`config.mk`:
```
export PLATFORM = asap7
export DESIGN_NAME = cache_ctrl
export DESIGN_NICKNAME = d
export VERILOG_FILES = /design/src/rtl/cache_pkg.sv /design/src/rtl/cache_ctrl_sat_cnt16.sv /design/src/rtl/cache_ctrl.sv
export SDC_FILE = /design/constraint.sdc
export NUM_CORES = 1
export LEC_CHECK = 0
export BUFFER_PORTS_ARGS = -buffer_cell BUFx2_ASAP7_75t_R
export CAP_MARGIN = 20
export CORE_MARGIN = 1.5
export CORE_UTILIZATION = 34
export CORNER = BC
export DETAILED_ROUTE_END_ITERATION = 10
export PLACE_DENSITY_LB_ADDON = 0.12
export SYNTH_ARGS = -nofsm -noshare
export SYNTH_HDL_FRONTEND = slang
export SYNTH_SLANG_ARGS = --single-unit
```
`constraint.sdc`:
```
# times in ps, capacitances in fF
create_clock -name clk_1 -period 600 [get_ports clk_1]
set_clock_uncertainty 10 [all_clocks]
set_input_delay 90 -clock clk_1 [delete_from_list [all_inputs] [get_ports clk_1]]
set_output_delay 90 -clock clk_1 [all_outputs]
set_load 10 [all_outputs]
```
`src/rtl/cache_pkg.sv`:
```
// ============================================================================
// cache_pkg : shared FSM encoding and address-field constants for cache_ctrl
// Rev 1.0
// ============================================================================
`default_nettype none

package cache_pkg;

  typedef logic [2:0] state_t;

  localparam logic [2:0] ST_IDLE   = 3'd0;
  localparam logic [2:0] ST_LOOKUP = 3'd1;
  localparam logic [2:0] ST_MEM_RD = 3'd2;
  localparam logic [2:0] ST_FILL   = 3'd3;
  localparam logic [2:0] ST_MEM_WR = 3'd4;
  localparam logic [2:0] ST_UPD    = 3'd5;
  localparam logic [2:0] ST_RESP   = 3'd6;

  // Address split: index in the low bits, tag above it.
  localparam int C_IDX_LSB = 0;
  localparam int C_IDX_MSB = 6;
  localparam int C_TAG_LSB = 7;

endpackage

`default_nettype wire

```
`src/rtl/cache_ctrl_sat_cnt16.sv`:
```
// ============================================================================
// sat_cnt16 : 16-bit event counter that sticks at 16'hFFFF instead of wrapping
// Rev 1.0
// ============================================================================
`default_nettype none

module sat_cnt16 (
  input  logic        clk,
  input  logic        rst,
  input  logic        inc,
  output logic [15:0] count
);

  logic [15:0] r_count;

  always_ff @(posedge clk or negedge rst) begin
    if (!rst) begin
      r_count <= 16'h0000;
    end else if (inc && (r_count != 16'hFFFF)) begin
      r_count <= r_count + 16'd1;
    end
  end

  assign count = r_count;

endmodule

`default_nettype wire

```
`src/rtl/cache_ctrl.sv`:
```
// ============================================================================
// cache_ctrl : write-through / write-allocate cache controller, fully
//              registered outputs, with saturating read hit/miss counters
// Rev 1.0
// ============================================================================
`default_nettype none

module cache_ctrl
  import cache_pkg::*;
#(
  parameter int ADDR_W = 16,
  parameter int DATA_W = 8
) (
  input  logic              clk_1,
  input  logic              rst,
  input  logic              cpu_req,
  input  logic              cpu_we,
  input  logic [ADDR_W-1:0] cpu_addr,
  input  logic [DATA_W-1:0] cpu_wdata,
  output logic [DATA_W-1:0] cpu_rdata,
  output logic              cpu_ack,
  output logic [ADDR_W-1:0] c_addr,
  output logic              c_w_rd,
  output logic [DATA_W-1:0] c_wdata,
  input  logic [DATA_W-1:0] c_rdata,
  input  logic              c_hit,
  output logic              mem_req,
  output logic              mem_we,
  output logic [ADDR_W-1:0] mem_addr,
  output logic [DATA_W-1:0] mem_wdata,
  input  logic [DATA_W-1:0] mem_rdata,
  input  logic              mem_ack,
  output logic [15:0]       hit_cnt,
  output logic [15:0]       miss_cnt
);

  logic [2:0]        r_state;
  logic [ADDR_W-1:0] r_addr;
  logic [DATA_W-1:0] r_wdata;
  logic              w_hit_inc;
  logic              w_miss_inc;

  assign w_hit_inc  = (r_state == ST_LOOKUP) &&  c_hit;
  assign w_miss_inc = (r_state == ST_LOOKUP) && !c_hit;

  // Every output is set on the edge that enters the state owning it, so the
  // value is already stable for the whole cycle spent in that state.
  always_ff @(posedge clk_1 or negedge rst) begin
    if (!rst) begin
      r_state   <= ST_IDLE;
      r_addr    <= '0;
      r_wdata   <= '0;
      cpu_rdata <= '0;
      cpu_ack   <= 1'b0;
      c_addr    <= '0;
      c_w_rd    <= 1'b0;
      c_wdata   <= '0;
      mem_req   <= 1'b0;
      mem_we    <= 1'b0;
      mem_addr  <= '0;
      mem_wdata <= '0;
    end else begin
      cpu_ack <= 1'b0;
      c_w_rd  <= 1'b0;
      case (r_state)
        ST_IDLE: begin
          if (cpu_req) begin
            r_addr  <= cpu_addr;
            r_wdata <= cpu_wdata;
            if (cpu_we) begin
              r_state   <= ST_MEM_WR;
              mem_req   <= 1'b1;
              mem_we    <= 1'b1;
              mem_addr  <= cpu_addr;
              mem_wdata <= cpu_wdata;
            end else begin
              r_state <= ST_LOOKUP;
              c_addr  <= cpu_addr;
            end
          end
        end
        ST_LOOKUP: begin
          if (c_hit) begin
            cpu_rdata <= c_rdata;
            r_state   <= ST_RESP;
          end else begin
            r_state  <= ST_MEM_RD;
            mem_req  <= 1'b1;
            mem_we   <= 1'b0;
            mem_addr <= r_addr;
          end
        end
        ST_MEM_RD: begin
          if (mem_ack) begin
            mem_req <= 1'b0;
            c_w_rd  <= 1'b1;
            c_addr  <= r_addr;
            c_wdata <= mem_rdata;
            r_state <= ST_FILL;
          end
        end
        ST_FILL: begin
          // c_wdata still holds the line fetched from memory.
          cpu_rdata <= c_wdata;
          r_state   <= ST_RESP;
        end
        ST_MEM_WR: begin
          if (mem_ack) begin
            mem_req <= 1'b0;
            mem_we  <= 1'b0;
            c_w_rd  <= 1'b1;
            c_addr  <= r_addr;
            c_wdata <= r_wdata;
            r_state <= ST_UPD;
          end
        end
        ST_UPD: begin
          r_state <= ST_RESP;
        end
        ST_RESP: begin
          cpu_ack <= 1'b1;
          r_state <= ST_IDLE;
        end
        default: begin
          r_state <= ST_IDLE;
        end
      endcase
    end
  end

  sat_cnt16 u_hit_cnt (
    .clk   (clk_1),
    .rst   (rst),
    .inc   (w_hit_inc),
    .count (hit_cnt)
  );

  sat_cnt16 u_miss_cnt (
    .clk   (clk_1),
    .rst   (rst),
    .inc   (w_miss_inc),
    .count (miss_cnt)
  );

endmodule

`default_nettype wire

```
Word level (Yosys, flattened, before mapping)
Cells that the tools add are included.
W data, S select, Z words.
{"block": "word_totals", "reg_bits": 119, "in_bits": 46, "out_inout_bits": 92, "word_cells": 84}
{"block": "classes", "add_sub_neg": 2, "n_eq_ne": 16, "mux": 29, "reduce_logical": 23}
{"op": "$mux W16", "count": 6}
{"op": "$pmux W16 S2", "count": 2}
{"op": "$add A16 B1 Y16 const B", "count": 2}
{"op": "$ne A16 B16 Y1 const B", "count": 2}
{"op": "$pmux W8 S2", "count": 2}
{"op": "$mux W8", "count": 3}
{"op": "$mux W3", "count": 5}
{"op": "$pmux W3 S5", "count": 1}
{"op": "$ne A2 B2 Y1 const B", "count": 7}
{"op": "$reduce_and A5 Y1", "count": 2}
{"op": "$eq A3 B3 Y1 const B", "count": 3}
{"op": "$reduce_and A3 Y1", "count": 3}
{"op": "$mux W1", "count": 8}
{"op": "$reduce_and A4 Y1", "count": 2}
{"op": "$reduce_bool A2 Y1", "count": 4}
{"op": "$eq A3 B2 Y1 const B", "count": 2}
{"op": "$pmux W1 S3", "count": 2}
{"op": "$reduce_bool A3 Y1", "count": 2}
{"op": "$logic_and A1 B1 Y1", "count": 4}
{"op": "$reduce_and A2 Y1", "count": 2}
{"op": "$reduce_or A2 Y1", "count": 2}
{"op": "$eq A3 B1 Y1 const B", "count": 1}
{"op": "$logic_not A3 Y1", "count": 1}
{"op": "$ne A2 B1 Y1 const B", "count": 1}
{"op": "$logic_not A1 Y1", "count": 1}

Logic depth before layout (Yosys ltp)
Gate-level depths: netlist of the first run.
{"block": "logic_depth", "depth_word": 4, "depth_mapped": 7, "depth_no_buf": 5}

Modules after synthesis
From an unflattened synthesis of the first run, not the netlist that was laid out.
{"block": "unflattened", "hier_cells": 662, "hier_area_um2": 94.945}
{"mod": "cache_ctrl", "instances": 1, "cells_each": 502, "area_per_inst_um2": 70.407, "seq_area_each_um2": 32.980}
{"mod": "sat_cnt16 (u_miss_cnt)", "instances": 1, "cells_each": 80, "area_per_inst_um2": 12.364, "seq_area_each_um2": 6.065}
{"mod": "sat_cnt16 (u_hit_cnt)", "instances": 1, "cells_each": 80, "area_per_inst_um2": 12.174, "seq_area_each_um2": 6.065}

Worst setup path before layout of the first run
OpenSTA, ideal clock, no wires.
{"block": "synth_timing", "path_type": "input -> register", "start": "input port cpu_we", "end": "register c_addr[10]", "setup_time_ps": 14.8, "arrival_time_ps": 195.0, "required_time_ps": 575.2, "slack_ps": 380.2, "stages": 5, "path_buffers": 1, "cell_sequence": "AND3x1 OR3x2 NOR2x1 BUFx3 OA21x2"}
{"block": "synth_via", "elab_chain_cells": 2}
{"item": "start: declaration", "line": "cache_ctrl.sv:17", "text": "input logic cpu_we,"}
{"item": "$ne A2 B2 Y1 (no source line)"}
{"item": "$reduce_and A4 Y1 (no source line)"}
{"item": "end signal: assignment", "line": "cache_ctrl.sv:78", "text": "c_addr <= cpu_addr;"}
{"item": "end signal: assignment", "line": "cache_ctrl.sv:97", "text": "c_addr <= r_addr;"}
{"item": "end signal: assignment", "line": "cache_ctrl.sv:112", "text": "c_addr <= r_addr;"}
{"item": "end: declaration", "line": "cache_ctrl.sv:22", "text": "output logic [ADDR_W-1:0] c_addr,"}
No other way between the ends.
A chain may end at the register's enable or synchronous reset.

Worst setup path after layout of the first run
{"block": "layout_timing", "start": "register r_state[2]", "end": "register u_miss_cnt.r_count[14] (netlist: u_miss_cnt.count[14])"}
{"block": "layout_via", "elab_chain_cells": 3}
{"item": "start: declaration", "line": "cache_ctrl.sv:37", "text": "logic [2:0] r_state;"}
{"item": "start signal: assignment", "line": "cache_ctrl.sv:50", "text": "r_state <= ST_IDLE;"}
{"item": "start signal: assignment", "line": "cache_ctrl.sv:71", "text": "r_state <= ST_MEM_WR;"}
{"item": "start signal: assignment", "line": "cache_ctrl.sv:77", "text": "r_state <= ST_LOOKUP;"}
{"item": "$eq A3 B1 Y1", "line": "cache_ctrl.sv:44", "text": "assign w_miss_inc = (r_state == ST_LOOKUP) && !c_hit;"}
{"item": "$logic_and A1 B1 Y1", "line": "cache_ctrl.sv:44"}
{"item": "$logic_and A1 B1 Y1", "line": "cache_ctrl_sat_cnt16.sv:19", "text": "end else if (inc && (r_count != 16'hFFFF)) begin"}
{"item": "end signal: assignment", "line": "cache_ctrl_sat_cnt16.sv:20", "text": "r_count <= r_count + 16'd1;"}
{"item": "end: declaration", "line": "cache_ctrl_sat_cnt16.sv:14", "text": "logic [15:0] r_count;"}
No other way between the ends.

==> qor.csv, run 1 <==
metric,value,unit
status,completed,
tns,0,ps
core_region_area,265,um^2
crit_path_start,r_state[2],
post-route-min-period,347,ps
synth_cells,641,
required,635,ps
p_leak,57.6,nW
path_cells,INVx1 > OR5x1 > OR5x1 > XNOR2x1,
clk_path_buf_depth,2,
finalCritPeriodShare,57.8,%
synthTopCellsByArea,"DFFASRHQNx1 (49%), INVx1 (6.4%), OR4x1 (5.5%)",
num_vias,6429,
route.detailed.drc,0,
critPathCaptureType,flop,
drive_gt1_share,32.4,%
nNetsFinal,934,
grt_use_total,6.62,%
final_cell_mix,"BUFx2 (137), INVx1 (134), DFFASRHQNx1 (119), TIEHIx1 (119), NOR2x1 (57)",
cts_tree,built,
n_fill_cell,1429,
synth_area_leader_cell,DFFASRHQNx1,
yosysWarnings,1,
hold_class,input port to asynchronous set/reset pin,
hpwl,1550,um
grt_max_degree,54,
path_class,flop to flop,
ant_nets,0,
fmax,2.88,GHz
gr-total-overflow,0,
postCtsSetupBuffers,0,
worstRegToRegCells,4,
clock_sinks,119,
setup_violations,0,
htree_levels,4,
wl_m3,904,um
drv_cap,0,
die_h,19.4,um
dieArea,376,um^2
wl_m2,917,um
port_buffers,137,
ir_worst_vdd,5750,uV
worst_pin_slew,165,ps
crit_path_end,u_miss_cnt.count[14],
synth_cell_types,35,
cts_resized,0,
grt_pass1_wl,3270,um
cts_made_buffers,17,
power_density,17800,mW/mm^2
cp-start-kind,flop,
setup_slack,253,ps
clock_latency,61,ps
route.detailed.wl_per_inst,2.01,um
netlist_area,91.4,um^2
drt_iter0_markers,137,
grt_pass1_vias,5920,
hold_buffers,0,
io_pins,138,
hold_viol,0,
wl,2050,um
r2r_slack,253,ps
viasPerCell,6.30,
grt_setup_unrepaired,no,
ys_seq_elements,119,
dp_cells,989,
dieWidth,19.4,um
initial_utilization,34.5,%
mostFrequentLayoutCell,BUFx2,
max_stage_delay,92,ps
gp_congestion,0.521,
dr.pass1.iters,4,
cts-root-buf,BUFx4,
slew_viol_final,0,
clkTransAtPathRegs,11,ps
arrival,382,ps
pre_cts_slack,266,ps
synth_top_area_share,49.4,%
cp_max_fo,29,
diodes,0,
cp_slowest_cell,DFFASRHQNx1,
r2r_start,r_state[2],
final_util,42.8,%
r2r_end,u_miss_cnt.count[14],
path_common_cell,OR5x1,
dr_wl_m4,145,um
slew_headroom,48.4,%
final_cell_count_no_fill,1021,
area_growth,24.1,%
power,2.02,mW
ys_seq_area_share,49.4,%
num_rows,60,
synth_area_per_cell,0.143,um^2
==> registers in the layout, summed over array words and instances (netlist names) <==
signal            count
mem_addr             16
mem_we                1
c_addr               16
r_wdata               8
cpu_rdata             8
c_w_rd                1
r_addr               16
u_hit_cnt.count      16
mem_req               1
u_miss_cnt.count     16
mem_wdata             8
cpu_ack               1
r_state               3
c_wdata               8
==> where the power goes <==
part,internal (mW),switching (mW),total (mW)
clock network,0.226,0.134,0.361
registers,0.496,0.132,0.628
logic,0.365,0.670,1.03
total,1.09,0.936,2.02
==> kinds of logic (layout without fill, tap and decap cells) <==
group                  after synthesis  after routing  share of synthesized area (%)
AND/OR/NAND/NOR                    186            186                           19.6
flip-flops                         119            119                           49.4
buffers and inverters              168            310                           9.62
AO/OA/AOI/OAI                      142            142                           16.8
other                                1            119                         0.0479
XOR/XNOR                            25             25                           4.50
==> synthesized netlist by cell type <==
cell / n
BUFx4f: 2
AND3x1: 6
NOR2x1: 57
AO221x1: 2
INVx1: 134
AOI21x1: 33
NAND3x2: 1
NOR3x1: 4
XNOR2x2: 17
OR3x1: 18
BUFx6f: 4
DFFASRHQNx1: 119
OR3x4: 1
OR5x1: 5
OA211x2: 40
AOI211x1: 2
AND4x1: 5
BUFx3: 4
OR4x1: 49
OA21x2: 21
INVx2: 1
BUFx2: 22
NAND2x1: 5
OAI21x1: 5
AND2x2: 22
OR4x2: 3
OR2x4: 1
XOR2x2: 1
AO21x1: 37
OR3x2: 5
TIEHIx1: 1
OR2x2: 4
INVx5: 1
XNOR2x1: 7
AO22x1: 2
==> layout make-up <==
type	count	area (um^2)	share of cell area, %
tap	120	3.50	3.09
clock inverter	8	0.700	0.617
multi-input combinational	353	37.4	33.0
timing repair buffer	142	10.7	9.41
sequential	119	45.1	39.8
tie	119	5.21	4.59
clock buffer	24	4.72	4.17
inverter	136	6.02	5.31
==> through the flow <==
step / instance area, um^2 / hold slack [ps]
6_report: 113 / 24.4
5_1_grt: 113 / 21.7
4_1_cts: 113 / 24.0
3_5_place_dp: 108 / 28.6
3_3_place_gp: 108 / 28.7
2_1_floorplan: 96.5 / 26.9
==> worst min path at each step <==
stage,cells after the start,slack [ps],to
3_5_place_dp,1,29,c_addr[4]
3_3_place_gp,1,29,c_addr[4]
5_1_grt,1,22,u_miss_cnt.count[14]
6_report,1,24,u_miss_cnt.count[14]
2_1_floorplan,1,27,c_addr[4]
4_1_cts,1,24,u_miss_cnt.count[14]
==> worst max-delay path, delay by kind of cell (launching register included) <==
family,cells,cell delay [ps]
and+or+nand+nor,2,112
DFF,1,92
buffers and inverters,1,88
xor gates and xnor gates,1,10
==> per-layer routing <==
metal,share of wire [%],GRT usage (%)
M7,0,0
M6,0,0
M5,4.0,2.16
M4,7.1,2.42
M3,44,11.5
M2,45,16.7
No activity file was read; power rests on OpenSTA's default activity.
==> run 2: changes to the inputs <==
clock period = 306 ps   (was 600 ps; I/O delays follow)
==> qor.csv, run 2 (synthesis gave the netlist of run 1 again) <==
metric,value,unit
grt_max_degree,47,
core_region_area,265,um^2
power_frac_clock,17.9,%
pre_cts_slack,43.4,ps
port_buffers,137,
die_h,19.4,um
route.detailed.drc,0,
dieWidth,19.4,um
gp_congestion,0.514,
setup_violations,0,
num_vias,6759,
critPathCaptureType,flop,
route.detailed.wl_per_inst,1.97,um
drv_cap,0,
htree_levels,4,
ir_worst_vdd,11800,uV
io_pins,138,
p_leak,60.2,nW
hold_viol,0,
drt_iter0_markers,141,
finalCritPeriodShare,86.6,%
viasPerCell,6.29,
postCtsSetupBuffers,0,
cts_made_buffers,17,
wl_m3,972,um
cts_resized,0,
clock_latency,62,ps
fmax,3.77,GHz
dieArea,376,um^2
power_density,34200,mW/mm^2
cts_tree,built,
setup_slack,41.0,ps
grt_use_total,6.75,%
area_growth,28.5,%
nNetsFinal,988,
hold_buffers,42,
post-route-min-period,265,ps
clkTransAtPathRegs,11,ps
cp-start-kind,flop,
wl_m2,905,um
path_class,flop to flop,
switching_share,45.6,%
dr.pass1.iters,4,
grt_pass1_vias,6182,
cts-root-buf,BUFx4,
slew_viol_final,0,
diodes,0,
tns,0,ps
hpwl,1560,um
status,completed,
dr_wl_m4,151,um
num_rows,60,
comb_power_share,51.6,%
ant_nets,0,
clock_sinks,119,
seqPwrFrac,30.5,%
final_cell_mix,"BUFx2 (186), INVx1 (134), DFFASRHQNx1 (119), TIEHIx1 (119), NOR2x1 (57)",
power.internal,2.18,mW
mostFrequentLayoutCell,BUFx2,
power.switching,1.83,mW
clk_path_buf_depth,2,
grt_pass1_wl,3320,um
holdWs,2.51,ps
required,343,ps
gr-total-overflow,0,
hold_class,input port to flop,
wl,2120,um
arrival,302,ps
drive_gt1_share,36.2,%
slew_headroom,64.4,%
worst_pin_slew,114,ps
initial_utilization,34.5,%
cp_max_fo,17,
grt_setup_unrepaired,no,
run 2: final timing paths:
path                              startpoint             endpoint  slack (ps)  cells after the start
worst max-delay path              r_state[0]           c_addr[11]          41                      4
worst min-delay path            cpu_addr[13]           r_addr[13]           3                      3
worst max register to register    r_state[0]           c_addr[11]          41                      4
worst min register to register  cpu_rdata[1]         cpu_rdata[1]          29                      1
max in group asynchronous                rst           r_wdata[4]         197                      4
min in group asynchronous                rst  u_miss_cnt.count[6]          10                      3
run 2: cell type report:
type                    instances  area (um^2)
inverters                     136         6.02
repair buffers                196         14.6
fillers                      1500          148
flip-flops and latches        119         45.1
clock inverters                 4        0.335
tie cells                     119         5.21
clock buffers                  27         5.15
multi-input cells             353         37.4
well taps                     120         3.50
run 2: worst max-delay path: stages, from the launching register on:
cell and delay [ps]:
DFFASRHQNx1 67, INVx1 33, OR3x2 50, NOR2x1 55, OA21x2 29
run 2: power groups by stage:
stage	Sequential, mW	Combinational, mW	Clock [mW]
6_report	1.22	2.07	0.718
5_1_grt	1.24	2.16	0.746
4_1_cts	1.23	2.09	0.728
3_5_place_dp	1.24	2.08	0
3_3_place_gp	1.24	2.07	0
2_1_floorplan	1.18	1.77	0
run 2: routing by layer:
layer / GRT usage, % / part of all wire (%) / vias up
M7: 0 / 0 / -
M6: 0 / 0 / 0
M5: 2.29 / 4.1 / 0
M4: 2.47 / 7.1 / 94
M3: 12.5 / 46 / 316
M2: 16.0 / 43 / 3761
M1: - / - / 2588
run 2: stage by stage:
step	instances	cell area, um^2	power [mW]	util, %
after floorplan	759	96.5	2.96	-
after global placement	995	108	3.30	40.9
after detailed placement	995	108	3.31	40.9
after CTS	1068	117	4.04	44.1
after global routing	1074	117	4.15	44.3
final	1074	117	4.01	44.3
==> run 3: changes to the inputs <==
BUFFER_PORTS_ARGS = unset   (was -buffer_cell BUFx2_ASAP7_75t_R)
DONT_BUFFER_PORTS = 1   (was unset)
SLEW_MARGIN = 20   (was unset)
==> qor.csv, run 3 (synthesis gave the netlist of run 1 again) <==
metric,value,unit
num_rows,60,
slew_viol_final,0,
dieArea,376,um^2
grt_pass1_wl,3420,um
nNetsFinal,918,
setup_slack,43.9,ps
core_region_area,265,um^2
path_class,flop to flop,
clk_path_buf_depth,2,
clock_sinks,119,
cts_made_buffers,17,
cts-root-buf,BUFx4,
drv_cap,0,
route.detailed.drc,0,
io_pins,138,
mostFrequentLayoutCell,INVx1,
r2r_slack,44,ps
slew_headroom,34.2,%
drive_gt1_share,31.2,%
hpwl,1540,um
arrival,299,ps
grt_pass1_vias,6136,
final_cell_mix,"INVx1 (134), DFFASRHQNx1 (119), TIEHIx1 (119)",
finalCritPeriodShare,85.6,%
htree_levels,4,
required,343,ps
ant_nets,0,
drt_iter0_markers,110,
hold_class,input port to flop,
grt_use_total,7.00,%
diodes,0,
setup_violations,0,
gr-total-overflow,0,
initial_utilization,34.5,%
pre_cts_slack,52.8,ps
die_h,19.4,um
hold_viol,0,
critPathCaptureType,flop,
worst_pin_slew,211,ps
ir_worst_vdd,10100,uV
wl,2200,um
gp_congestion,0.531,
route.detailed.wl_per_inst,2.19,um
clkTransAtPathRegs,11,ps
status,completed,
num_vias,6633,
fmax,3.82,GHz
cp-start-kind,flop,
power_density,34500,mW/mm^2
tns,0,ps
cts_tree,built,
dr.pass1.iters,4,
grt_max_degree,120,
clock_latency,63,ps
cp_max_fo,29,
dieWidth,19.4,um
viasPerCell,6.60,
holdWs,1.37,ps
area_growth,22.1,%
port_buffers,0,
grt_setup_unrepaired,no,
post-route-min-period,262,ps
p_leak,55.3,nW
run 3: power by group:
| part | switching (mW) | leakage, nW | internal (mW) |
|---|---|---|---|
| registers | 0.251 | 14.3 | 0.973 |
| clock network | 0.277 | 4.45 | 0.371 |
| logic | 1.32 | 36.5 | 0.654 |
run 3: layer usage:
metal	share of wire [%]	global-route usage, %	vias up	wire (um)
M1	-	-	2449	-
M2	41	16.3	3738	891
M3	46	13.1	347	1020
M4	8.8	2.72	99	193
M5	4.3	2.40	0	95
M6	0	0	0	0
M7	0	0	-	0
run 3: layout make-up:
| class | instances | area, um^2 |
|---|---|---|
| clock buffers | 19 | 3.78 |
| clock inverters | 13 | 1.15 |
| fillers | 1371 | 153 |
| inverters | 136 | 6.02 |
| multi-input cells | 353 | 37.4 |
| flip-flops and latches | 119 | 45.1 |
| well taps | 120 | 3.50 |
| tie cells | 119 | 5.21 |
| repair buffers | 126 | 9.40 |
run 3: worst max-delay path, stage by stage (launching register included):
cell and delay, ps:
DFFASRHQNx1 61, BUFx3 40, NAND2x1 42, NOR2x1 31, OA211x2 32, AOI21x1 9
BUFx2 15
run 3: repair_timing:
item | CTS | global route
hold buffers | 116 | 2
hold endpoints to repair | 186 | 7
setup buffers | 0 | 0
run 3: through the flow:
stage	util, %	total power, mW	cell area [um^2]	instances
after floorplan	-	2.96	96.5	759
after global placement	37.0	3.06	98.0	855
after detailed placement	37.0	3.08	98.0	855
after CTS	42.0	3.87	111	1003
after global routing	42.1	3.98	112	1005
final	42.1	3.85	112	1005
run 3: worst paths after layout:
check / start / to / cells after the start
max: r_state[0] / c_wdata[2] / 6
min: cpu_addr[6] / r_addr[6] / 3
max reg2reg: r_state[0] / c_wdata[2] / 6
min reg2reg: c_addr[4] / c_addr[4] / 1
max in group asynchronous: rst / mem_wdata[6] / 3
min in group asynchronous: rst / u_miss_cnt.count[5] / 3
